This run uses the IHP SG13G2 PDK with a modified .lib file. The gates' delay, capacitance and power values were changed, so the results differ from those of the original IHP SG13G2. The other PDK files (.lef, .gds, wire RC) are unchanged.

===== config.mk =====
export PLATFORM = ihp-sg13g2
export DESIGN_NAME = mc14500_core
export DESIGN_NICKNAME = d
export VERILOG_FILES = /design/src/rtl/mc14500_pkg.sv /design/src/rtl/mc14500_lu.sv /design/src/rtl/mc14500_core.sv
export SDC_FILE = /design/constraint.sdc
export NUM_CORES = 1
export LEC_CHECK = 0
export ABC_CLOCK_PERIOD_IN_PS = 1800
export BUFFER_PORTS_ARGS = -buffer_cell sg13g2_buf_2
export CORE_UTILIZATION = 51
export CTS_CLUSTER_DIAMETER = 80
export DETAILED_ROUTE_END_ITERATION = 10
export LIB_FILES = /design/modified/sg13g2_stdcell_typ_1p20V_25C.lib
export PLACE_DENSITY = 0.89
export SYNTH_ARGS = -nofsm -noshare
export SYNTH_HDL_FRONTEND = slang
export SYNTH_SLANG_ARGS = --single-unit
export TNS_END_PERCENT = 10

===== constraint.sdc =====
create_clock -name clk -period 1.8 [get_ports clk]
set_input_delay 0.54 -clock clk [delete_from_list [all_inputs] [get_ports clk]]
set_output_delay 0.54 -clock clk [all_outputs]
set_load 0.1 [all_outputs]

===== src/rtl/mc14500_pkg.sv =====
// Shared definitions for the MC14500 one-bit industrial control core.
package mc14500_pkg;

    localparam int OPC_W = 4;

    typedef enum logic [OPC_W-1:0] {
        OP_NOP0 = 4'h0,
        OP_LD   = 4'h1,
        OP_LDC  = 4'h2,
        OP_AND  = 4'h3,
        OP_ANDC = 4'h4,
        OP_OR   = 4'h5,
        OP_ORC  = 4'h6,
        OP_XNOR = 4'h7,
        OP_STO  = 4'h8,
        OP_STOC = 4'h9,
        OP_IEN  = 4'hA,
        OP_OEN  = 4'hB,
        OP_JMP  = 4'hC,
        OP_RTN  = 4'hD,
        OP_SKZ  = 4'hE,
        OP_NOPF = 4'hF
    } op_e;

    typedef enum logic [2:0] {
        S_FETCH,
        S_EXEC,
        S_ST_SETUP,
        S_ST_STROBE,
        S_ST_HOLD
    } state_e;

endpackage


===== src/rtl/mc14500_lu.sv =====
// Logic unit: next result register and store data for the current opcode.
module mc14500_lu
    import mc14500_pkg::*;
(
    input  op_e  op_i,
    input  logic rr_i,
    input  logic d_i,
    output logic rr_o,
    output logic sto_o
);

    always_comb begin
        rr_o = rr_i;
        unique case (op_i)
            OP_LD:   rr_o = d_i;
            OP_LDC:  rr_o = ~d_i;
            OP_AND:  rr_o = rr_i & d_i;
            OP_ANDC: rr_o = rr_i & ~d_i;
            OP_OR:   rr_o = rr_i | d_i;
            OP_ORC:  rr_o = rr_i | ~d_i;
            OP_XNOR: rr_o = ~(rr_i ^ d_i);
            default: rr_o = rr_i;
        endcase
    end

    assign sto_o = (op_i == OP_STOC) ? ~rr_i : rr_i;

endmodule


===== src/rtl/mc14500_core.sv =====
// MC14500 core: 2-cycle fetch/execute, 5-cycle store with a centred write strobe.
module mc14500_core
    import mc14500_pkg::*;
#(
    parameter int SIZE_LOG = 8,
    parameter int PROG_LOG = 8
) (
    input  logic                      clk,
    input  logic                      rst_n,
    output logic [PROG_LOG-1:0]       prog_addr,
    input  logic [OPC_W+SIZE_LOG-1:0] prog_data,
    output logic [SIZE_LOG-1:0]       address,
    output logic                      write,
    output logic                      data_out,
    input  logic                      data_in,
    output logic                      flag_o,
    output logic                      flag_f,
    output logic                      rr
);

    state_e              state_q, state_d;
    op_e                 op_q, op_d;
    logic [SIZE_LOG-1:0] addr_q, addr_d;
    logic [PROG_LOG-1:0] pc_q, pc_d, ret_q, ret_d;
    logic rr_q, rr_d, ien_q, ien_d, oen_q, oen_d, skip_q, skip_d;
    logic dout_q, dout_d, fo_q, fo_d, ff_q, ff_d;
    logic d, lu_rr, lu_sto;

    assign d = ien_q ? data_in : 1'b0;

    mc14500_lu u_lu (
        .op_i (op_q),
        .rr_i (rr_q),
        .d_i  (d),
        .rr_o (lu_rr),
        .sto_o(lu_sto)
    );

    always_ff @(posedge clk) begin
        if (!rst_n) begin
            state_q <= S_FETCH;
            op_q    <= OP_NOP0;
            addr_q  <= '0;
            pc_q    <= '0;
            ret_q   <= '0;
            rr_q    <= 1'b0;
            ien_q   <= 1'b1;
            oen_q   <= 1'b1;
            skip_q  <= 1'b0;
            dout_q  <= 1'b0;
            fo_q    <= 1'b0;
            ff_q    <= 1'b0;
        end else begin
            state_q <= state_d;
            op_q    <= op_d;
            addr_q  <= addr_d;
            pc_q    <= pc_d;
            ret_q   <= ret_d;
            rr_q    <= rr_d;
            ien_q   <= ien_d;
            oen_q   <= oen_d;
            skip_q  <= skip_d;
            dout_q  <= dout_d;
            fo_q    <= fo_d;
            ff_q    <= ff_d;
        end
    end

    always_comb begin
        state_d = state_q;
        op_d    = op_q;
        addr_d  = addr_q;
        pc_d    = pc_q;
        ret_d   = ret_q;
        rr_d    = rr_q;
        ien_d   = ien_q;
        oen_d   = oen_q;
        skip_d  = skip_q;
        dout_d  = dout_q;
        fo_d    = 1'b0;
        ff_d    = 1'b0;
        unique case (state_q)
            S_FETCH: begin
                op_d    = op_e'(prog_data[SIZE_LOG+OPC_W-1:SIZE_LOG]);
                addr_d  = prog_data[SIZE_LOG-1:0];
                pc_d    = pc_q + PROG_LOG'(1);
                state_d = S_EXEC;
            end
            S_EXEC: begin
                state_d = S_FETCH;
                if (skip_q) begin
                    skip_d = 1'b0;
                end else begin
                    unique case (op_q)
                        OP_NOP0: fo_d = 1'b1;
                        OP_LD, OP_LDC, OP_AND, OP_ANDC,
                        OP_OR, OP_ORC, OP_XNOR: rr_d = lu_rr;
                        OP_STO, OP_STOC: begin
                            // With outputs disabled the store collapses to a plain 2-cycle op.
                            if (oen_q) begin
                                dout_d  = lu_sto;
                                state_d = S_ST_SETUP;
                            end
                        end
                        OP_IEN: ien_d = data_in;
                        OP_OEN: oen_d = data_in;
                        OP_JMP: begin
                            ret_d = pc_q;
                            pc_d  = PROG_LOG'(addr_q);
                        end
                        OP_RTN: begin
                            pc_d   = ret_q;
                            skip_d = 1'b1;
                        end
                        OP_SKZ:  skip_d = ~rr_q;
                        OP_NOPF: ff_d = 1'b1;
                        default: ;
                    endcase
                end
            end
            S_ST_SETUP:  state_d = S_ST_STROBE;
            S_ST_STROBE: state_d = S_ST_HOLD;
            S_ST_HOLD:   state_d = S_FETCH;
            default:     state_d = S_FETCH;
        endcase
    end

    // Strobe decoded from the state register, so a reset edge kills it immediately.
    assign write     = (state_q == S_ST_STROBE);
    assign prog_addr = pc_q;
    assign address   = addr_q;
    assign data_out  = dout_q;
    assign flag_o    = fo_q;
    assign flag_f    = ff_q;
    assign rr        = rr_q;

endmodule


===== ihp-sg13g2_excerpts/config.mk =====
# From ihp-sg13g2/config.mk (excerpt)
# A value set with ?= is a default, which the design's own settings replace.
export DONT_USE_CELLS += \
sg13g2_lgcp_1 \
sg13g2_sighold \
sg13g2_slgcp_1 \
sg13g2_dfrbp_2
export CORE_MARGIN ?= 17.5
export PLACE_DENSITY ?= 0.65
export MIN_ROUTING_LAYER    ?= Metal2
export MAX_ROUTING_LAYER    ?= Metal5

===== ihp-sg13g2_excerpts/tech.lef =====
# From ihp-sg13g2/lef/sg13g2_tech.lef (excerpt)
LAYER Metal1
  TYPE ROUTING ;
  DIRECTION HORIZONTAL ;
  PITCH 0.42 ;
  WIDTH 0.16 ;
END Metal1
LAYER Metal2
  TYPE ROUTING ;
  DIRECTION VERTICAL ;
  PITCH 0.48 ;
  WIDTH 0.20 ;
END Metal2
LAYER Metal3
  TYPE ROUTING ;
  DIRECTION HORIZONTAL ;
  PITCH 0.42 ;
  WIDTH 0.20 ;
END Metal3
LAYER Metal4
  TYPE ROUTING ;
  DIRECTION VERTICAL ;
  PITCH 0.48 ;
  WIDTH 0.20 ;
END Metal4
LAYER Metal5
  TYPE ROUTING ;
  DIRECTION HORIZONTAL ;
  PITCH 0.42 ;
  WIDTH 0.20 ;
END Metal5
# From ihp-sg13g2/lef/sg13g2_stdcell.lef (excerpt)
SITE CoreSite
  CLASS CORE ;
  SIZE 0.48 BY 3.78 ;
END CoreSite

===== ihp-sg13g2_excerpts/setRC.tcl =====
# From ihp-sg13g2/setRC.tcl (excerpt)
# Resistance in kohm and capacitance in pF, per um of wire. Final timing uses extracted values instead.
set_layer_rc -layer Metal2 -resistance 2.53519E-03 -capacitance 1.69121E-04
set_layer_rc -layer Metal3 -resistance 1.54329E-03 -capacitance 1.82832E-04
set_layer_rc -layer Metal4 -resistance 6.31424E-04 -capacitance 1.66454E-04
set_layer_rc -layer Metal5 -resistance 6.84051E-04 -capacitance 8.57431E-05
set_wire_rc -signal -resistance 2.07259E-03 -capacitance 1.73072E-04
set_wire_rc -clock -resistance 2.48603E-03 -capacitance 1.44812E-04

===== ihp-sg13g2_excerpts/modified/cells.lib =====
/* modified .lib: these are not the original PDK's values */
/* An excerpt, not the whole library; the values are the modified ones that the flow read. Cells:
   for some kinds of gate, the type with the most total area after synthesis of run 1. Some cells of
   the worst setup path after layout of run 1 are included. Some of that path's arcs have their
   delay table, with only the index points near the path's slews and loads. Further tables are
   examples, with their first few index points only. Everything else is left out. */
/* /design/modified/sg13g2_stdcell_typ_1p20V_25C.lib (modified) */
library (sg13g2_stdcell_typ_1p20V_25C) {
  delay_model : table_lookup;
  capacitive_load_unit (1,pf);
  leakage_power_unit : "1pW";
  time_unit : "1ns";
  voltage_unit : "1V";
  nom_voltage : 1.2;
  power_lut_template (POWER_7x7ds1) {
    variable_1 : input_transition_time;
    variable_2 : total_output_net_capacitance;
  }
  lu_table_template (TIMING_DELAY_7x7ds1) {
    variable_1 : input_net_transition;
    variable_2 : total_output_net_capacitance;
  }
  power_lut_template (passive_POWER_7x1ds1) {
    variable_1 : input_transition_time;
  }
  cell (sg13g2_a21oi_1) {
    area : 9.072;
    cell_leakage_power : 161.413;
    pin (Y) {
      direction : "output";
      function : "!((A1*A2)+B1)";
      timing () {
        related_pin : "A1";
        timing_sense : negative_unate;
        timing_type : combinational;
        cell_rise (TIMING_DELAY_7x7ds1) {
          index_1 ("0.0186, 0.0966");
          index_2 ("0.001, 0.0234, 0.039");
          values ( \
            "0.0572304, 0.218018, 0.327858", \
            "0.0886303, 0.257618, 0.367975" \
          );
        }
      }
      internal_power () {
        related_pin : "B1";
        rise_power (POWER_7x7ds1) {
          index_1 ("0.0186, 0.0966");
          index_2 ("0.001, 0.0234, 0.039");
          values ( \
            "0.00368198, 0.00441662, 0.00434885", \
            "0.00358439, 0.00400802, 0.00408687" \
          );
        }
      }
    }
    pin (A1) {
      direction : "input";
      capacitance : 0.00295364;
    }
    pin (A2) {
      direction : "input";
      capacitance : 0.0029885;
    }
    pin (B1) {
      direction : "input";
      capacitance : 0.00282072;
    }
  }
  cell (sg13g2_and2_1) {
    area : 9.072;
    cell_leakage_power : 165.132;
    pin (X) {
      direction : "output";
      function : "(A*B)";
      timing () {
        related_pin : "A";
        timing_sense : positive_unate;
        timing_type : combinational;
        cell_rise (TIMING_DELAY_7x7ds1) {
          index_1 ("0.0186, 0.0966, 0.174");
          index_2 ("0.001, 0.0234");
          values ( \
            "0.0954684, 0.194518", \
            "0.141822, 0.242273", \
            "0.17224, 0.273881" \
          );
        }
      }
    }
    pin (A) {
      direction : "input";
      capacitance : 0.00373756;
    }
    pin (B) {
      direction : "input";
      capacitance : 0.0037281;
    }
  }
  cell (sg13g2_buf_1) {
    area : 7.2576;
    pin (X) {
      direction : "output";
      function : "A";
      timing () {
        related_pin : "A";
        timing_sense : positive_unate;
        timing_type : combinational;
        cell_fall (TIMING_DELAY_7x7ds1) {
          index_1 ("0.0966, 0.174, 0.3294");
          index_2 ("0.001, 0.0234");
          values ( \
            "0.0880457, 0.1464", \
            "0.108584, 0.168368", \
            "0.136707, 0.200427" \
          );
        }
      }
    }
    pin (A) {
      direction : "input";
      capacitance : 0.00230866;
    }
  }
  cell (sg13g2_buf_8) {
    area : 23.5872;
    cell_leakage_power : 865.863;
    pin (X) {
      direction : "output";
      function : "A";
    }
    pin (A) {
      direction : "input";
      capacitance : 0.0087371;
    }
  }
  cell (sg13g2_dfrbpq_1) {
    area : 48.9888;
    cell_leakage_power : 597.304;
    pin (Q) {
      direction : "output";
      function : "IQ";
      timing () {
        related_pin : "CLK";
        timing_sense : non_unate;
        timing_type : rising_edge;
        cell_fall (TIMING_DELAY_7x7ds1) {
          index_1 ("0.0186, 0.0966");
          index_2 ("0.001, 0.0234");
          values ( \
            "0.226799, 0.307403", \
            "0.282084, 0.362874" \
          );
        }
      }
    }
    pin (CLK) {
      direction : "input";
      capacitance : 0.00404373;
      internal_power () {
        rise_power (passive_POWER_7x1ds1) {
          index_1 ("0.0186, 0.0966, 0.174");
          values ( \
            "0.0142504, 0.013752, 0.0137861" \
          );
        }
      }
    }
    pin (D) {
      direction : "input";
      capacitance : 0.00207265;
    }
    pin (RESET_B) {
      direction : "input";
      capacitance : 0.00742652;
    }
    ff (IQ,IQN) {
      clear : "RESET_B'";
      clocked_on : "CLK";
      next_state : "D";
    }
  }
  cell (sg13g2_inv_1) {
    area : 5.4432;
    cell_leakage_power : 59.223;
    pin (Y) {
      direction : "output";
      function : "!(A)";
      timing () {
        related_pin : "A";
        timing_sense : negative_unate;
        timing_type : combinational;
        cell_rise (TIMING_DELAY_7x7ds1) {
          index_1 ("0.0186, 0.0966");
          index_2 ("0.001, 0.0234, 0.039");
          values ( \
            "0.0213873, 0.0882928, 0.133262", \
            "0.0414267, 0.132474, 0.179236" \
          );
        }
      }
    }
    pin (A) {
      direction : "input";
      capacitance : 0.0029248;
    }
  }
  cell (sg13g2_mux2_1) {
    area : 18.144;
    cell_leakage_power : 236.485;
    pin (X) {
      direction : "output";
      function : "(!S*A0)+(S*A1)";
      timing () {
        related_pin : "A0";
        timing_sense : positive_unate;
        timing_type : combinational;
        cell_rise (TIMING_DELAY_7x7ds1) {
          index_1 ("0.0186, 0.0966, 0.174");
          index_2 ("0.001, 0.0234, 0.039");
          values ( \
            "0.0909821, 0.172309, 0.223429", \
            "0.13188, 0.213591, 0.264821", \
            "0.159711, 0.24245, 0.293845" \
          );
        }
      }
    }
    pin (A0) {
      direction : "input";
      capacitance : 0.00291958;
    }
    pin (A1) {
      direction : "input";
      capacitance : 0.00302884;
    }
    pin (S) {
      direction : "input";
      capacitance : 0.00530283;
    }
  }
  cell (sg13g2_nand2b_1) {
    area : 9.072;
    cell_leakage_power : 222.509;
    pin (Y) {
      direction : "output";
      function : "!(!A_N*B)";
      internal_power () {
        related_pin : "B";
        rise_power (POWER_7x7ds1) {
          index_1 ("0.0186, 0.0966");
          index_2 ("0.001, 0.0234, 0.039");
          values ( \
            "0.00220005, 0.00236493, 0.00233672", \
            "0.00204426, 0.00222289, 0.00224891" \
          );
        }
      }
    }
    pin (A_N) {
      direction : "input";
      capacitance : 0.00311663;
    }
    pin (B) {
      direction : "input";
      capacitance : 0.00420526;
    }
  }
  cell (sg13g2_nand2b_2) {
    area : 14.5152;
    pin (Y) {
      direction : "output";
      function : "!(!A_N*B)";
      timing () {
        related_pin : "A_N";
        timing_sense : positive_unate;
        timing_type : combinational;
        cell_fall (TIMING_DELAY_7x7ds1) {
          index_1 ("0.0186, 0.0966");
          index_2 ("0.001, 0.0468");
          values ( \
            "0.1339, 0.29929", \
            "0.194595, 0.360343" \
          );
        }
      }
    }
    pin (A_N) {
      direction : "input";
      capacitance : 0.00305756;
    }
    pin (B) {
      direction : "input";
      capacitance : 0.00780577;
    }
  }
  cell (sg13g2_nand4_1) {
    area : 10.8864;
    pin (Y) {
      direction : "output";
      function : "!(A*B*C*D)";
      timing () {
        related_pin : "C";
        timing_sense : negative_unate;
        timing_type : combinational;
        cell_fall (TIMING_DELAY_7x7ds1) {
          index_1 ("0.3294, 0.6408, 1.263");
          index_2 ("0.001, 0.0234");
          values ( \
            "0.237287, 0.572386", \
            "0.293902, 0.699298", \
            "0.367858, 0.897937" \
          );
        }
      }
    }
    pin (A) {
      direction : "input";
      capacitance : 0.00399073;
    }
    pin (B) {
      direction : "input";
      capacitance : 0.00418437;
    }
    pin (C) {
      direction : "input";
      capacitance : 0.00421041;
    }
    pin (D) {
      direction : "input";
      capacitance : 0.00416908;
    }
  }
  cell (sg13g2_nor2b_1) {
    area : 9.072;
    pin (Y) {
      direction : "output";
      function : "!(A+!B_N)";
      timing () {
        related_pin : "B_N";
        timing_sense : positive_unate;
        timing_type : combinational;
        cell_fall (TIMING_DELAY_7x7ds1) {
          index_1 ("0.174, 0.3294");
          index_2 ("0.001, 0.0234");
          values ( \
            "0.156015, 0.233504", \
            "0.195678, 0.276792" \
          );
        }
      }
    }
    pin (A) {
      direction : "input";
      capacitance : 0.00426828;
    }
    pin (B_N) {
      direction : "input";
      capacitance : 0.00330826;
    }
  }
  cell (sg13g2_nor3_1) {
    area : 9.072;
    cell_leakage_power : 172.102;
    pin (Y) {
      direction : "output";
      function : "!(A+B+C)";
    }
    pin (A) {
      direction : "input";
      capacitance : 0.00439603;
    }
    pin (B) {
      direction : "input";
      capacitance : 0.0044125;
    }
    pin (C) {
      direction : "input";
      capacitance : 0.00423219;
    }
  }
  cell (sg13g2_o21ai_1) {
    area : 9.072;
    cell_leakage_power : 112.71;
    pin (Y) {
      direction : "output";
      function : "!((A1+A2)*B1)";
      timing () {
        related_pin : "A1";
        timing_sense : negative_unate;
        timing_type : combinational;
        cell_rise (TIMING_DELAY_7x7ds1) {
          index_1 ("0.0186, 0.0966");
          index_2 ("0.001, 0.0234, 0.039");
          values ( \
            "0.0668415, 0.223627, 0.330984", \
            "0.0953483, 0.256032, 0.363672" \
          );
        }
      }
    }
    pin (A1) {
      direction : "input";
      capacitance : 0.00397843;
    }
    pin (A2) {
      direction : "input";
      capacitance : 0.00394191;
    }
    pin (B1) {
      direction : "input";
      capacitance : 0.00378736;
    }
  }
  cell (sg13g2_or3_1) {
    area : 12.7008;
    cell_leakage_power : 198.734;
    pin (X) {
      direction : "output";
      function : "(A+B+C)";
      timing () {
        related_pin : "A";
        timing_sense : positive_unate;
        timing_type : combinational;
        cell_rise (TIMING_DELAY_7x7ds1) {
          index_1 ("0.0186, 0.0966");
          index_2 ("0.001, 0.0234");
          values ( \
            "0.100708, 0.206227", \
            "0.16449, 0.270624" \
          );
        }
      }
    }
    pin (A) {
      direction : "input";
      capacitance : 0.00378758;
    }
    pin (B) {
      direction : "input";
      capacitance : 0.00369034;
    }
    pin (C) {
      direction : "input";
      capacitance : 0.0035085;
    }
  }
  cell (sg13g2_tiehi) {
    area : 7.2576;
    cell_leakage_power : 113.229;
    pin (L_HI) {
      direction : "output";
      function : "1";
    }
  }
  cell (sg13g2_xor2_1) {
    area : 14.5152;
    cell_leakage_power : 208.843;
    pin (X) {
      direction : "output";
      function : "(A^B)";
      timing () {
        related_pin : "A";
        timing_sense : non_unate;
        timing_type : combinational;
        cell_rise (TIMING_DELAY_7x7ds1) {
          index_1 ("0.0186, 0.0966");
          index_2 ("0.001, 0.0234");
          values ( \
            "0.0839785, 0.272654", \
            "0.124896, 0.319987" \
          );
        }
      }
    }
    pin (A) {
      direction : "input";
      capacitance : 0.00614744;
    }
    pin (B) {
      direction : "input";
      capacitance : 0.0054951;
    }
  }
}

Results with the modified .lib:
# Word level (Yosys, flattened, before mapping)

Cells that the tools add are included.

Register bits after elaboration: 38
Input port bits: 15
Output and inout port bits: 21
Word-level logic and storage cells: 71

Add/sub/neg operators: 1
Equal/unequal tests: 20
Mux-type cells: 14
Bitwise operators: 11
Reductions and logical operators: 13

Operators by type and width:

| cell                                                                     | number |
|---|---|
| 4-bit == test (second input constant)                                    | 8 |
| 8-bit one-hot mux with 2 select lines                                    | 2 |
| 4-bit by 3-bit == test with 1-bit output (second input constant)         | 4 |
| 3-bit one-hot mux with 4 select lines                                    | 1 |
| 3-bit AND reduction                                                      | 4 |
| 8-bit by 1-bit adder with 8-bit output (second input constant)           | 1 |
| 4-bit by 2-bit == test with 1-bit output (second input constant)         | 2 |
| 8-bit 2-to-1 mux                                                         | 1 |
| 4-bit AND reduction                                                      | 2 |
| 1-bit one-hot mux with 7 select lines                                    | 1 |
| 7-bit nonzero test                                                       | 1 |
| 7-bit OR reduction                                                       | 1 |
| 3-bit by 2-bit == test with 1-bit output (second input constant)         | 2 |
| 2-bit 2-to-1 mux                                                         | 3 |
| 1-bit inverter                                                           | 6 |
| 1-bit 2-to-1 mux                                                         | 5 |
| 4-bit by 1-bit == test with 1-bit output (second input constant)         | 1 |
| 4-bit zero test                                                          | 1 |
| 3-bit by 1-bit == test with 1-bit output (second input constant)         | 1 |
| 3-bit zero test                                                          | 1 |
| 3-bit by 1-bit inequality test with 1-bit output (second input constant) | 1 |
| 3-bit OR reduction                                                       | 1 |
| 1-bit bitwise AND                                                        | 2 |
| 2-bit inequality test (second input constant)                            | 1 |
| other kinds (5)                                                          | 6 |

# Logic depth before layout (Yosys ltp)

Gate-level depths: netlist of run 1.

Depth after elaboration: 5
Mapped depth: 7
Depth with buffers taken out: 5

# Modules after synthesis

Synthesis of run 1 repeated with hierarchy kept, for this count alone.

Cells, all modules: 229
Area, all modules: 3703.1 µm²

Modules (own cells, without submodules):

| module       | times used | cells an instance | area an instance (µm²) | seq. area each (µm²) |
|---|---|---|---|---|
| mc14500_core | 1          | 215               | 3561.6                 | 1861.6 |
| mc14500_lu   | 1          | 14                | 141.5                  | 0.0 |

# Worst setup path before layout of run 1

Ideal clock, no wire load.

Path kind: register -> register
Start: reg pc_q[1], in the netlist prog_addr[1]
End: reg pc_q[6], in the netlist prog_addr[6]
Setup time: 0.208 ns
Arrival: 1.988 ns
Required time: 1.592 ns
Slack: -0.396 ns
Stages on the path, launching flop included: 6
Buffers on the path: 0
Period minus slack after synthesis: 2.196 ns
Path through: dfrbpq_1 -> and4_1 -> nand4_1 -> and2_1 -> nor2_1 -> a221oi_1

Word-level cells in the longest chain between the ends: 2

Ends and longest elaborated chain:

| element                                | RTL line           | RTL |
|---|---|---|
| start, declared                        | mc14500_core.sv:24 | `logic [PROG_LOG-1:0] pc_q, pc_d, ret_q, ret_d;` |
| start signal, assigned                 | mc14500_core.sv:57 | `pc_q <= pc_d;` |
| 8-bit by 1-bit adder with 8-bit output | mc14500_core.sv:86 | `pc_d = pc_q + PROG_LOG'(1);` |
| 8-bit one-hot mux with 2 select lines  | mc14500_core.sv:82 | `unique case (state_q)` |

No other way between the ends.
A chain may end at the register's enable or synchronous reset.

# Final worst setup path of run 1

Start: reg state_q[2]
End: reg rr_q, in the netlist rr

Word-level cells in the longest chain between the ends: 2

Ends and longest elaborated chain:

| element                                  | RTL line           | RTL |
|---|---|---|
| start, declared                          | mc14500_core.sv:21 | `state_e state_q, state_d;` |
| start signal, assigned                   | mc14500_core.sv:54 | `state_q <= state_d;` |
| 3-bit by 1-bit == test with 1-bit output | mc14500_core.sv:82 |  |
| 4-bit AND reduction (no line)            | n/a                |  |
| end signal, assigned                     | mc14500_core.sv:59 | `rr_q <= rr_d;` |
| end, declared                            | mc14500_core.sv:25 | `logic rr_q, rr_d, ien_q, ien_d, oen_q, oen_d, skip_q, skip_d;` |

No other way between the ends.

# The excerpt's cells in the synthesized netlist of run 1

Cells by type:

| cell                          | number | area of all instances (µm²) |
|---|---|---|
| dfrbpq_1                      | 38     | 1861.6 |
| nand2b_1                      | 30     | 272.2 |
| a21oi_1                       | 29     | 263.1 |
| o21ai_1                       | 21     | 190.5 |
| mux2_1                        | 9      | 163.3 |
| and2_1                        | 11     | 99.8 |
| nor3_1                        | 9      | 81.6 |
| buf_8                         | 3      | 70.8 |
| buf_1                         | 7      | 50.8 |
| nand4_1                       | 4      | 43.5 |
| inv_1                         | 5      | 27.2 |
| nor2b_1                       | 3      | 27.2 |
| nand2b_2                      | 1      | 14.5 |
| xor2_1                        | 1      | 14.5 |
| or3_1                         | 1      | 12.7 |
| tiehi                         | 1      | 7.3 |
| types not in the excerpt (18) | 61     | 576.9 |
| total                         | 234    | 3777.5 |

# Cell delays on the worst setup path of the routed design of run 1

Loads are pin plus wire capacitance. Wire resistance can move a delay away from a plain table lookup.

Path kind: register -> register
Clock arrival at the launching flip-flop: 0.2406 ns

Arc by arc:

| cell     | arc      | edge in and out | input wire delay (ns) | slew at the input (ns) | fanout | output load (pF) | cell delay (ns) |
|---|---|---|---|---|---|---|---|
| dfrbpq_1 | CLK -> Q | rise -> fall    | 0.0000                | 0.0504                 | 2      | 0.0096           | 0.2804 |
| nand2b_2 | A_N -> Y | fall -> fall    | 0.0002                | 0.0563                 | 5      | 0.0320           | 0.2751 |
| buf_1    | A -> X   | fall -> fall    | 0.0004                | 0.1750                 | 2      | 0.0107           | 0.1346 |
| nor4_1   | B -> Y   | fall -> rise    | 0.0000                | 0.0470                 | 2      | 0.0156           | 0.4054 |
| nand4_1  | C -> Y   | rise -> fall    | 0.0003                | 0.4282                 | 1      | 0.0039           | 0.3021 |
| nor2b_1  | B_N -> Y | fall -> fall    | 0.0000                | 0.1937                 | 1      | 0.0029           | 0.1677 |

Arrival: 1.8067 ns
Required time: 1.8646 ns
Slack: 0.0579 ns

Results with the modified .lib:
==> metrics list, run 1 <==
- Run status: finished clean
- Prior to clock tree synthesis, the placed netlist has a worst setup slack of 0.04161 ns.
* Final Critical Period: 1.742 ns
* Data required time at the worst endpoint: 1.86 ns
* Worst setup SP type: flip-flop
- The startpoint identified for the worst register-to-register timing path is state_q[2].
- The share of synthesized area in the top cell type comes to 0.4928.
- Once detailed placement completed, the half-perimeter wirelength came to 5368 um.
* Distinct cells, synth: 34
* CTS Root Cell: buf_4
- For this run, the total global-route usage over all layers was measured as 0.06860.
- Dividing the detail-routed wire length by the instance count gives 20.36 um.
- For this configuration, the core starts out at a cell density of 0.5317.
- The number of pins with negative max-slew slack in the final report is 0.
- Clock tree from TritonCTS: built
* Total DRC errors in the routed layout: 0
- Clk sink count: 38
- Die area: 0.01466 mm2
* Placement row count: 22
- Vias in the first global route: 1901
* Tightest Pin Transition: 0.4282 ns
- Summing all flip-flop and latch instances after layout gives 0.001871 mm2.
* Fraction of layout instances using a drive strength above 1: 0.2054
- Buffer depth of the longest clock path: 2
* Aggregate global routing overflow: 0
* Worst path top cell family by delay: simple AND/OR/NAND/NOR gates
- H-tree depth: 3
- At the end of the flow, the number of nets in the layout was 351.
- The final layout contains routed wiring with a total length of 6841 um.
- Weighted congestion at the end of routability-driven global placement: 0.4787
- The first detailed-routing pass ran for 4 iterations.
* Worst relative slew slack: 0.8292
- The synthesized design contains 38 register bits.
- Hold Path Class: reg2reg
- STA puts the critical path data arrival time at 1.81 ns.
* Worst Hold End: ret_q[1]
- In the finished design, the share of the clock period the worst path needs comes to 0.9678.
- Measured along the y axis, the die boundary spans 121.1 um.
- Worst Clk Skew: 0.006626 ns
- The area growth from synthesis to layout is 23.20%.
- The first global-routing pass estimated 11020 um of wire.
* Overall power after layout: 2.266 mW
- In this run the register-to-register setup slack is 0.06 ns.
- Hold-fix buffers at CTS: 0
* Via count of the routed design: 1866
- DR vias/cell: 5.554
* First DRT Iteration DRCs: 62
* Critical path class: reg2reg
- Maximum fanout encountered on the critical timing path: 5
- Clock transition at path regs: 0.05 ns
- Max_cap viols: 0
- The design received a total of 0 well taps at floorplan.
* Smallest setup slack after layout: 0.05788 ns
* Synth Warn #: 1
* Worst path bufs/invs: 1
* Biggest cell delay along the critical path: 0.41 ns
* Nature of the critical path endpoint: flip-flop
- Counting the fill cells in the layout gives 367.
* Hold-critical path depth: 2
- Summed over all instances, the cell type with the most area after synthesis is dfrbpq_1.
- # IOs: 36
- Port-buffer cells: 35
- Areal power density over the cells: 486.9 mW/mm2
- RSZ-0062 raised after global routing: true
- Static leakage power: 304.5 nW
- Inserted Clock Buffers: 9
* Max Clk Rate: 574.0 MHz
* Final-report setup violation count: 0
- By area the synthesized netlist is led by dfrbpq_1 (49%), nand2b_1 (7.2%), a21oi_1 (7.0%).
* Hold violation total from the final report: 0
- Each instance of the synthesized netlist takes up on average 16.14 um2.
- Entering global routing, the biggest net connects 9 pins.
- The number of antenna violations at the first check in global routing was 0.
- Most instantiated flip-flop cell in the synthesis netlist: dfrbpq_1
- Post-synthesis instance total: 234
- Detail Route Antenna Nets: 0
- Proportion of synthesized chip area in sequential cells: 0.4928
- Clock latency at the later pin of the worst-skew pair: 0.24 ns
- In this run the cell area of the synthesized design comes to 0.003778 mm2.
- From left edge to right edge, the die measures 121.1 um.
* Worst reg-to-reg path cell count: 5
* Multi-input gate area in the final layout: 0.001744 mm2
- VDD IR max: 0.003851 V
- Core Area: 0.007105 mm2
- Source of the worst hold timing path: ret_q[1]
* Crit Reg-Reg Endpoint: rr
* Critical path cell sequence: nand2b_2 -> buf_1 -> nor4_1 -> nand4_1 -> nor2b_1
- The slowest stage of the critical path belongs to the cell nor4_1.
* Antenna fix cells: 0
* Max-fanout violation count: 0
==> tightest hold or removal path, delay by kind of cell, from the launching register on <==
kind / cells / cell delay, ns
AOI/OAI and AO/OA: 1 / 0.08
DFF: 1 / 0.28
and+or+nand+nor: 1 / 0.08
==> layer usage <==
| layer | vias to the layer above | track usage | wire length, um |
|---|---|---|---|
| Metal2 | 822 | 0.1709 | 3553 |
| Metal1 | 998 | - | - |
| Metal3 | 46 | 0.1093 | 3069 |
| Metal5 | - | 0 | 0 |
| Metal4 | 0 | 0.001302 | 218 |
==> worst max path at each step <==
stage,cells past startpoint,from,end,slack (ns)
after global routing,6,state_q[2],ien_q,-0.05
after CTS,4,state_q[0],write,0.004
after detailed placement,6,skip_q,ret_q[6],0.04
after floorplan,5,prog_addr[1],prog_addr[6],-0.04
after global placement,6,skip_q,ret_q[4],0.12
final,5,state_q[2],rr,0.06
==> through the flow <==
stage / instance area, um2 / cells / TNS [ns] / utilization / hold slack [ns]
after floorplan: 4055 / 271 / -0.1738 / - / 0.4379
after global placement: 4449 / 324 / 0 / 0.6261 / 0.4562
after detailed placement: 4449 / 324 / 0 / 0.6261 / 0.4676
after global routing: 4654 / 336 / -0.1476 / 0.6550 / 0.5150
after CTS: 4627 / 335 / 0 / 0.6512 / 0.4891
final: 4654 / 336 / 0 / 0.6550 / 0.4877
==> cell type report <==
cell class | instances | area share
clock buffers | 11 | 0.03431
inverters | 5 | 0.005848
repair buffers | 66 | 0.1240
flip-flops and latches | 38 | 0.4019
tie cells | 38 | 0.05926
multi-input cells | 178 | 0.3747
==> synthesized netlist by cell type, types with 2 or more instances <==
cell type / count
a21o_1: 2
a21oi_1: 29
a22oi_1: 2
and2_1: 11
and4_1: 2
buf_1: 7
buf_8: 3
dfrbpq_1: 38
inv_1: 5
mux2_1: 9
nand2_1: 24
nand2_2: 3
nand2b_1: 30
nand3_1: 3
nand3b_1: 3
nand4_1: 4
nor2_1: 10
nor2_2: 2
nor2b_1: 3
nor3_1: 9
nor4_1: 2
o21ai_1: 21
==> layout by cell type (no fill, tap or decap), types with 2 or more instances in the layout <==
master	netlist	routed
mux2_1	9	9
nand2_2	3	3
nor2b_2	1	2
a21o_1	2	2
nor2_1	10	10
buf_1	7	26
a21oi_1	29	29
dfrbpq_1	38	33
nand2b_1	30	30
tiehi	1	38
o21ai_1	21	21
nor2b_1	3	2
nor2_2	2	2
buf_4	0	13
nor4_1	2	2
inv_1	5	5
nand4_1	4	4
and2_1	11	10
nand2_1	24	24
nand3b_1	3	3
dfrbpq_2	0	5
buf_2	1	37
nor3_1	9	9
a22oi_1	2	2
nand3_1	3	3
==> cells by family after synthesis <==
group           share of synthesized area
flops                              0.4928
simple gates                       0.2762
compound gates                     0.1364
mux                               0.04323
other cells                      0.001921
xor+xnor                         0.003843
buf+inv                           0.04563
==> flip-flops by register name (all words and copies together), names as in the netlist <==
name	flops
op_q	4
skip_q	1
ret_q	8
rr	1
oen_q	1
address	8
prog_addr	8
flag_o	1
ien_q	1
state_q	3
data_out	1
flag_f	1
==> where the power goes <==
| part | internal [mW] | switching, mW |
|---|---|---|
| combinational | 0.0918 | 0.192 |
| sequential | 1.52 | 0.0266 |
| clock | 0.210 | 0.229 |
==> repair_timing <==
action / 4_1_cts / 5_1_grt
gates resized for setup: 3 / 7
endpoints found under the setup margin: 1 / 15
setup buffers: 0 / 1
hold endpoints to repair: 0 / 0
pin swaps: 0 / 1
gates cloned: 0 / 0
Note: power is estimated with default switching activity, not from simulation.
==> run 2, diff against run 1 <==
--- a/config.mk
+++ b/config.mk
@@ -6,13 +6,14 @@
 export NUM_CORES = 1
 export LEC_CHECK = 0
 export ABC_CLOCK_PERIOD_IN_PS = 1800
-export BUFFER_PORTS_ARGS = -buffer_cell sg13g2_buf_2
+export BUFFER_PORTS_ARGS = -buffer_cell sg13g2_buf_1
 export CORE_UTILIZATION = 51
 export CTS_CLUSTER_DIAMETER = 80
 export DETAILED_ROUTE_END_ITERATION = 10
 export LIB_FILES = /design/modified/sg13g2_stdcell_typ_1p20V_25C.lib
 export PLACE_DENSITY = 0.89
+export RECOVER_POWER = 100
 export SYNTH_ARGS = -nofsm -noshare
 export SYNTH_HDL_FRONTEND = slang
 export SYNTH_SLANG_ARGS = --single-unit
-export TNS_END_PERCENT = 10
+export TNS_END_PERCENT = 100
Results with the modified .lib:
==> run 2 against run 1 <==
  * Sequential cell count stayed put
  * First-iteration DRC count is 19% higher
  * Non-clock buffer count is 2 higher
  * Combinational power is 2% lower
  * Final area is 0.23% higher
  * Hold slack worse by 0.0021 ns
  * Largest cell class unchanged
  * Largest power group unchanged
  * Setup slack better by 0.028 ns
  * Critical endpoint is now data_out
  * Clock-buffer cell count is 5 higher
  * Register-to-register slack better by 0.03 ns
==> metrics list, run 2 (synthesis results as in run 1) <==
- Run status: finished clean
- Buffers inserted during clock tree synthesis total 9.
- 0 antenna diodes ended up in the layout.
- Routed signal wires occupy layers up through Metal4.
- The first global-routing pass estimated 11510 um of wire.
- Arrival time of data at the critical path endpoint: 1.77 ns
* Clock tree from TritonCTS: built
- Worst Clk Skew: 0.008007 ns
- Largest net degree at the start of global routing: 9
- H-tree depth: 3
* Vertical die dimension: 121.1 um
- Die area: 0.01466 mm2
* Data required time at the worst endpoint: 1.86 ns
* Worst setup SP type: flip-flop
- Synth-to-Final Area Change: 23.49%
- Routed Wire Length: 7078 um
* Clk sink count: 38
- During tapcell insertion the tool placed 0 well taps.
* Sum of net half-perimeters after detailed placement: 5427 um
* Hold violation total from the final report: 0
- Cell-internal power: 1.840 mW
- Derived from the worst setup path, the maximum achievable clock frequency is 583.5 MHz.
- RSZ-0062 raised after global routing: true
* Metal3 WL post-DR: 3085 um
- Instance count after placement with tap cells included: 324
- The finished layout holds 343 standard cells, fillers aside.
- VDD IR max: 0.004286 V
* Gate power share: 0.120
* Fraction of power spent switching nets: 0.2010
* Weighted congestion at the end of routability-driven global placement: 0.4809
* Part of the cycle the worst path needs: 0.9521
- The via count of the first global-routing pass came to 1918.
- Counting cells, the worst reg-to-reg path comes to 7.
- Of the total power, registers draw 0.671.
* Die width: 121.1 um
* Clock share of power: 0.209
- Areal power density over the cells: 493.8 mW/mm2
* Critical path class: reg2reg
* Port-buffer cells: 35
- Across every metal layer, demand over resource in global routing totals 0.07101.
- Of all nets on the critical path, the largest fanout is 5.
* Hold Path Class: reg2reg
- Commonest non-fill, non-tap cells in the layout: buf_1 (64), tiehi (38), dfrbpq_1 (31)
- The worst setup path is captured at a flip-flop.
* Antenna violations before repair: 0
* Nets: 353
* Aggregate global routing overflow: 0
- WL/cell: 20.64 um
- The tree is rooted in a buf_4.
* Detail Route Antenna Nets: 0
- The total area inside the core boundary comes to 0.007105 mm2.
* Max-fanout violation count: 0
- The number of pins with negative max-slew slack in the final report was 0.
- Metal4 WL: 134 um
* Total net switching power: 463.0 uW
- Counting the fill cells in the layout gives 353.
* Fraction of layout instances using a drive strength above 1: 0.1166
- Hold-critical path depth: 1
* Most common library cell in the layout ignoring fill and taps: buf_1
- For the pin with the worst max-slew slack, the measured transition is 0.4473 ns.
- Setup violations remaining at the end of the flow were counted as 0.
- Buffer depth of the longest clock path: 2
* Clock transition at path regs: 0.05 ns
* First DRT Iteration DRCs: 74
- Max_cap viols: 0
* Starting utilization of the core area: 0.5317
- DR vias/cell: 5.481
- Final Critical Period: 1.714 ns
- Summed over all cells, the static leakage comes to 308.3 nW.
- In the final routing, the length of wire on Metal2 measures 3858 um.
- Placement row count: 22
- For this block, the via count after detailed routing is 1880.
- Worst hold-check slack: 0.4857 ns
- In this run the tightest slew margin relative to its limit is 0.8216.
* Number of iterations in the first detailed-routing pass: 4
- In the routed design, unresolved DRC markers number 0.
* # IOs: 36
* Clock latency at the later pin of the worst-skew pair: 0.24 ns
* Hold-fix buffers at CTS: 0
-- run 2: power by group through the flow --
stage	sequential [mW]	clock, mW	combinational (mW)
floorplan	1.64	0	0.141
global placement	1.56	0	0.269
detailed placement	1.57	0	0.272
CTS	1.54	0.491	0.273
global route	1.55	0.523	0.298
finish	1.54	0.482	0.277
-- run 2: final timing paths --
check,from,to,slack [ns]
max,state_q[2],data_out,0.09
max reg2reg,state_q[2],data_out,0.09
min,state_q[0],state_q[0],0.49
min reg2reg,state_q[0],state_q[0],0.49
-- run 2: critical path, cell delays in order (launching register included) --
cell and delay (ns):
dfrbpq_2 0.32, nand2b_2 0.22, buf_1 0.17, nor2_1 0.22
nand4_1 0.26, buf_1 0.15, nor2_1 0.11, nor3_1 0.08
-- run 2: per-stage QoR --
stage | setup TNS, ns | cell area (um2) | setup slack [ns] | utilization | power (mW)
floorplan | -0.09396 | 4061 | -0.04331 | - | 1.782
global placement | 0 | 4420 | 0.09875 | 0.6221 | 1.833
detailed placement | 0 | 4420 | 0.05950 | 0.6221 | 1.837
CTS | 0 | 4639 | 0.02624 | 0.6530 | 2.308
global route | -0.02602 | 4665 | -0.01513 | 0.6565 | 2.368
finish | 0 | 4665 | 0.08615 | 0.6565 | 2.304
-- run 2: timing repair --
action	in CTS	in global routing
pin swaps	0	2
setup buffers	3	0
setup endpoints to repair	1	11
endpoints found under the hold margin	0	0
gates resized for setup	0	4
-- run 2: per-layer routing --
layer | global-route usage | vias up
Metal1 | - | 1011
Metal2 | 0.1846 | 830
Metal3 | 0.1083 | 39
Metal4 | 0 | 0
Metal5 | 0 | -
-- run 2: layout make-up --
type,count,area (um2),share of cell area
flip-flops and latches,38,1874,0.4018
multi-input cells,178,1753,0.3757
repair buffers,68,538.9,0.1155
tie cells,38,275.8,0.05912
clock buffers,16,196.0,0.04201
inverters,5,27.22,0.005834
==> run 3, diff against run 2 <==
--- a/config.mk
+++ b/config.mk
@@ -7,12 +7,12 @@
 export LEC_CHECK = 0
 export ABC_CLOCK_PERIOD_IN_PS = 1800
 export BUFFER_PORTS_ARGS = -buffer_cell sg13g2_buf_1
-export CORE_UTILIZATION = 51
+export CORE_UTILIZATION = 40
 export CTS_CLUSTER_DIAMETER = 80
 export DETAILED_ROUTE_END_ITERATION = 10
 export LIB_FILES = /design/modified/sg13g2_stdcell_typ_1p20V_25C.lib
-export PLACE_DENSITY = 0.89
-export RECOVER_POWER = 100
+export PLACE_DENSITY = 0.75
+export RECOVER_POWER = 25
 export SYNTH_ARGS = -nofsm -noshare
 export SYNTH_HDL_FRONTEND = slang
 export SYNTH_SLANG_ARGS = --single-unit
Results with the modified .lib:
==> run 3 against run 2 <==
  * Setup slack got worse by 0.033 ns
  * Total power down 0.27%
  * Core utilization shrank 15 points
  * Die area increased by 19%
  * Global-route usage fell by 1.3 points
  * Sequential cell count did not move
  * Wire length decreased by 3.1%
  * Final area down 1.4%
  * Sequential share of layout area up 0.59 points
  * First-iteration DRC count rose by 4.1%
  * Largest power group unchanged
  * Highest routed layer unchanged
==> metrics list, run 3 (synthesis results as in run 1) <==
- The flow ran to the end, and the final reports show no timing, DRC or antenna violations.
- Antenna violations before repair: 0
* Maximum fanout encountered on the critical timing path: 4
* DR vias/cell: 5.516
* Synth-to-Final Area Change: 21.71%
- The internal power of the cells totals 1.837 mW.
- By startpoint and endpoint, the worst setup path is classified as reg2reg.
- Starting utilization of the core area: 0.4143
* Port-buffer cells: 35
- Global-route wire length before repair: 11300 um
- Clk sink count: 38
* Die width: 132.2 um
- Overall fraction of global-route tracks in use: 0.05832
* Data required time at the worst endpoint: 1.87 ns
- Setup violations remaining at the end of the flow were counted as 0.
* Clock transition at path regs: 0.05 ns
* Taps Inserted: 0
- Hold violation total from the final report: 0
* Fraction of power spent switching nets: 0.1999
- The sequential cells in the finished layout cover a total of 0.001874 mm2.
- Worst setup SP type: flip-flop
- Top layer used by detailed routing: Metal4
- Detail Route Antenna Nets: 0
- Vias in the first global route: 1900
- The analysis attributes to cell leakage a power of 544.3 nW.
- For this design the total switching power over the nets is 459.2 uW.
- Max-fanout violation count: 0
- Core Area: 0.009117 mm2
- Number of max-slew violations in the final report: 0
- Clock skew on the completed layout was measured at 0.007062 ns.
* Areal power density over the cells: 499.6 mW/mm2
- Weighted congestion at the end of routability-driven global placement: 0.4735
- Multi-input gate area in the final layout: 0.001756 mm2
- The die covers 0.01747 mm2.
- Commonest non-fill, non-tap cells in the layout: buf_1 (58), tiehi (38), dfrbpq_1 (31)
- Metal4 WL: 182 um
- # IOs: 36
- TritonCTS built the clock tree.
- Final Critical Period: 1.747 ns
* H-tree depth: 3
* Sequential share of power: 0.673
* CTS Root Cell: buf_4
* WL/cell: 20.48 um
* Max Clk Rate: 572.4 MHz
- The number of clock buffers added by TritonCTS is 9.
* Total DRC errors in the routed layout: 0
- At the later pin of the worst-skew pair, clock insertion delay measures 0.24 ns.
* Wire length the detailed router placed on Metal2: 3764 um
* Part of the cycle the worst path needs: 0.9705
- The routed design uses 2914 um of Metal3 wire.
- Routed Wire Length: 6860 um
- RSZ-0062 raised after global routing: true
* Vertical die dimension: 132.2 um
* Fraction of layout instances using a drive strength above 1: 0.1164
* Post-route setup TNS: 0 ns
- Sum of net half-perimeters after detailed placement: 5377 um
- VDD IR max: 0.003916 V
* Clock share of power: 0.209
- Nets: 345
- Buffer depth of the longest clock path: 2
- The detailed router placed 1848 vias in this run.
- Fill cell total of the finished layout: 554
- Aggregate global routing overflow: 0
- Nature of the critical path endpoint: flip-flop
- In this run the tightest slew margin relative to its limit is 0.8203.
- For this run, the share of the core covered by cells in the final layout is 0.5043.
- Leaving out fill and tap cells, the most frequent cell in the layout is buf_1.
* Arrival time of data at the critical path endpoint: 1.81 ns
- In this run the worst hold path is classified as reg2reg.
* Antenna fix cells: 0
- At the pin with the least slew margin, the transition time is 0.4507 ns.
- Hold-fix buffers at CTS: 0
- The share of total power dissipated in combinational logic is 0.118.
- Max_cap viols: 0
- First DRT Iteration DRCs: 77
* Number of iterations in the first detailed-routing pass: 4
* Largest net degree at the start of global routing: 9
- The initialized floorplan defines 25 standard-cell rows.
-- run 3: routing by layer --
layer	vias up	global-route usage
Metal5	-	0
Metal4	0	0
Metal3	46	0.08750
Metal2	812	0.1542
Metal1	990	-
-- run 3: worst max-delay path, stage by stage, from the launching register on --
cell	delay, ns
dfrbpq_2	0.32
nand2b_2	0.26
buf_1	0.16
nor4_1	0.39
nand4_1	0.29
nor2b_1	0.17
-- run 3: area by class of cell --
cell class	instances	area share
multi-input cells	178	0.3820
flip-flops and latches	38	0.4077
inverters	5	0.005919
clock buffers	16	0.04262
repair buffers	60	0.1018
tie cells	38	0.05998
-- run 3: final timing paths --
check / from / end / slack, ns / cells after the start
max: state_q[2] / rr / 0.05 / 5
min: state_q[0] / state_q[0] / 0.48 / 1
min reg2reg: state_q[0] / state_q[0] / 0.48 / 1
max reg2reg: state_q[2] / rr / 0.05 / 5
-- run 3: repair_timing --
action / in CTS / in global routing
setup buffers: 0 / 1
resized for setup: 0 / 5
endpoints found under the setup margin: 0 / 17
-- run 3: per-stage QoR --
stage	worst slack (ns)	power, mW	hold WS (ns)	instances	cell area, um2
CTS	0.03964	2.306	0.4787	334	4552
global placement	0.1122	1.830	0.4520	318	4356
detailed placement	0.06509	1.833	0.4590	318	4356
global route	-0.04101	2.370	0.4912	335	4598
finish	0.05302	2.297	0.4763	335	4598
floorplan	-0.04331	1.782	0.4331	271	4061
-- run 3: power by group through the flow --
stage / sequential, mW / combinational [mW] / clock, mW
floorplan: 1.64 / 0.141 / 0
global placement: 1.56 / 0.265 / 0
detailed placement: 1.57 / 0.267 / 0
CTS: 1.54 / 0.268 / 0.494
global route: 1.55 / 0.293 / 0.530
finish: 1.55 / 0.272 / 0.480
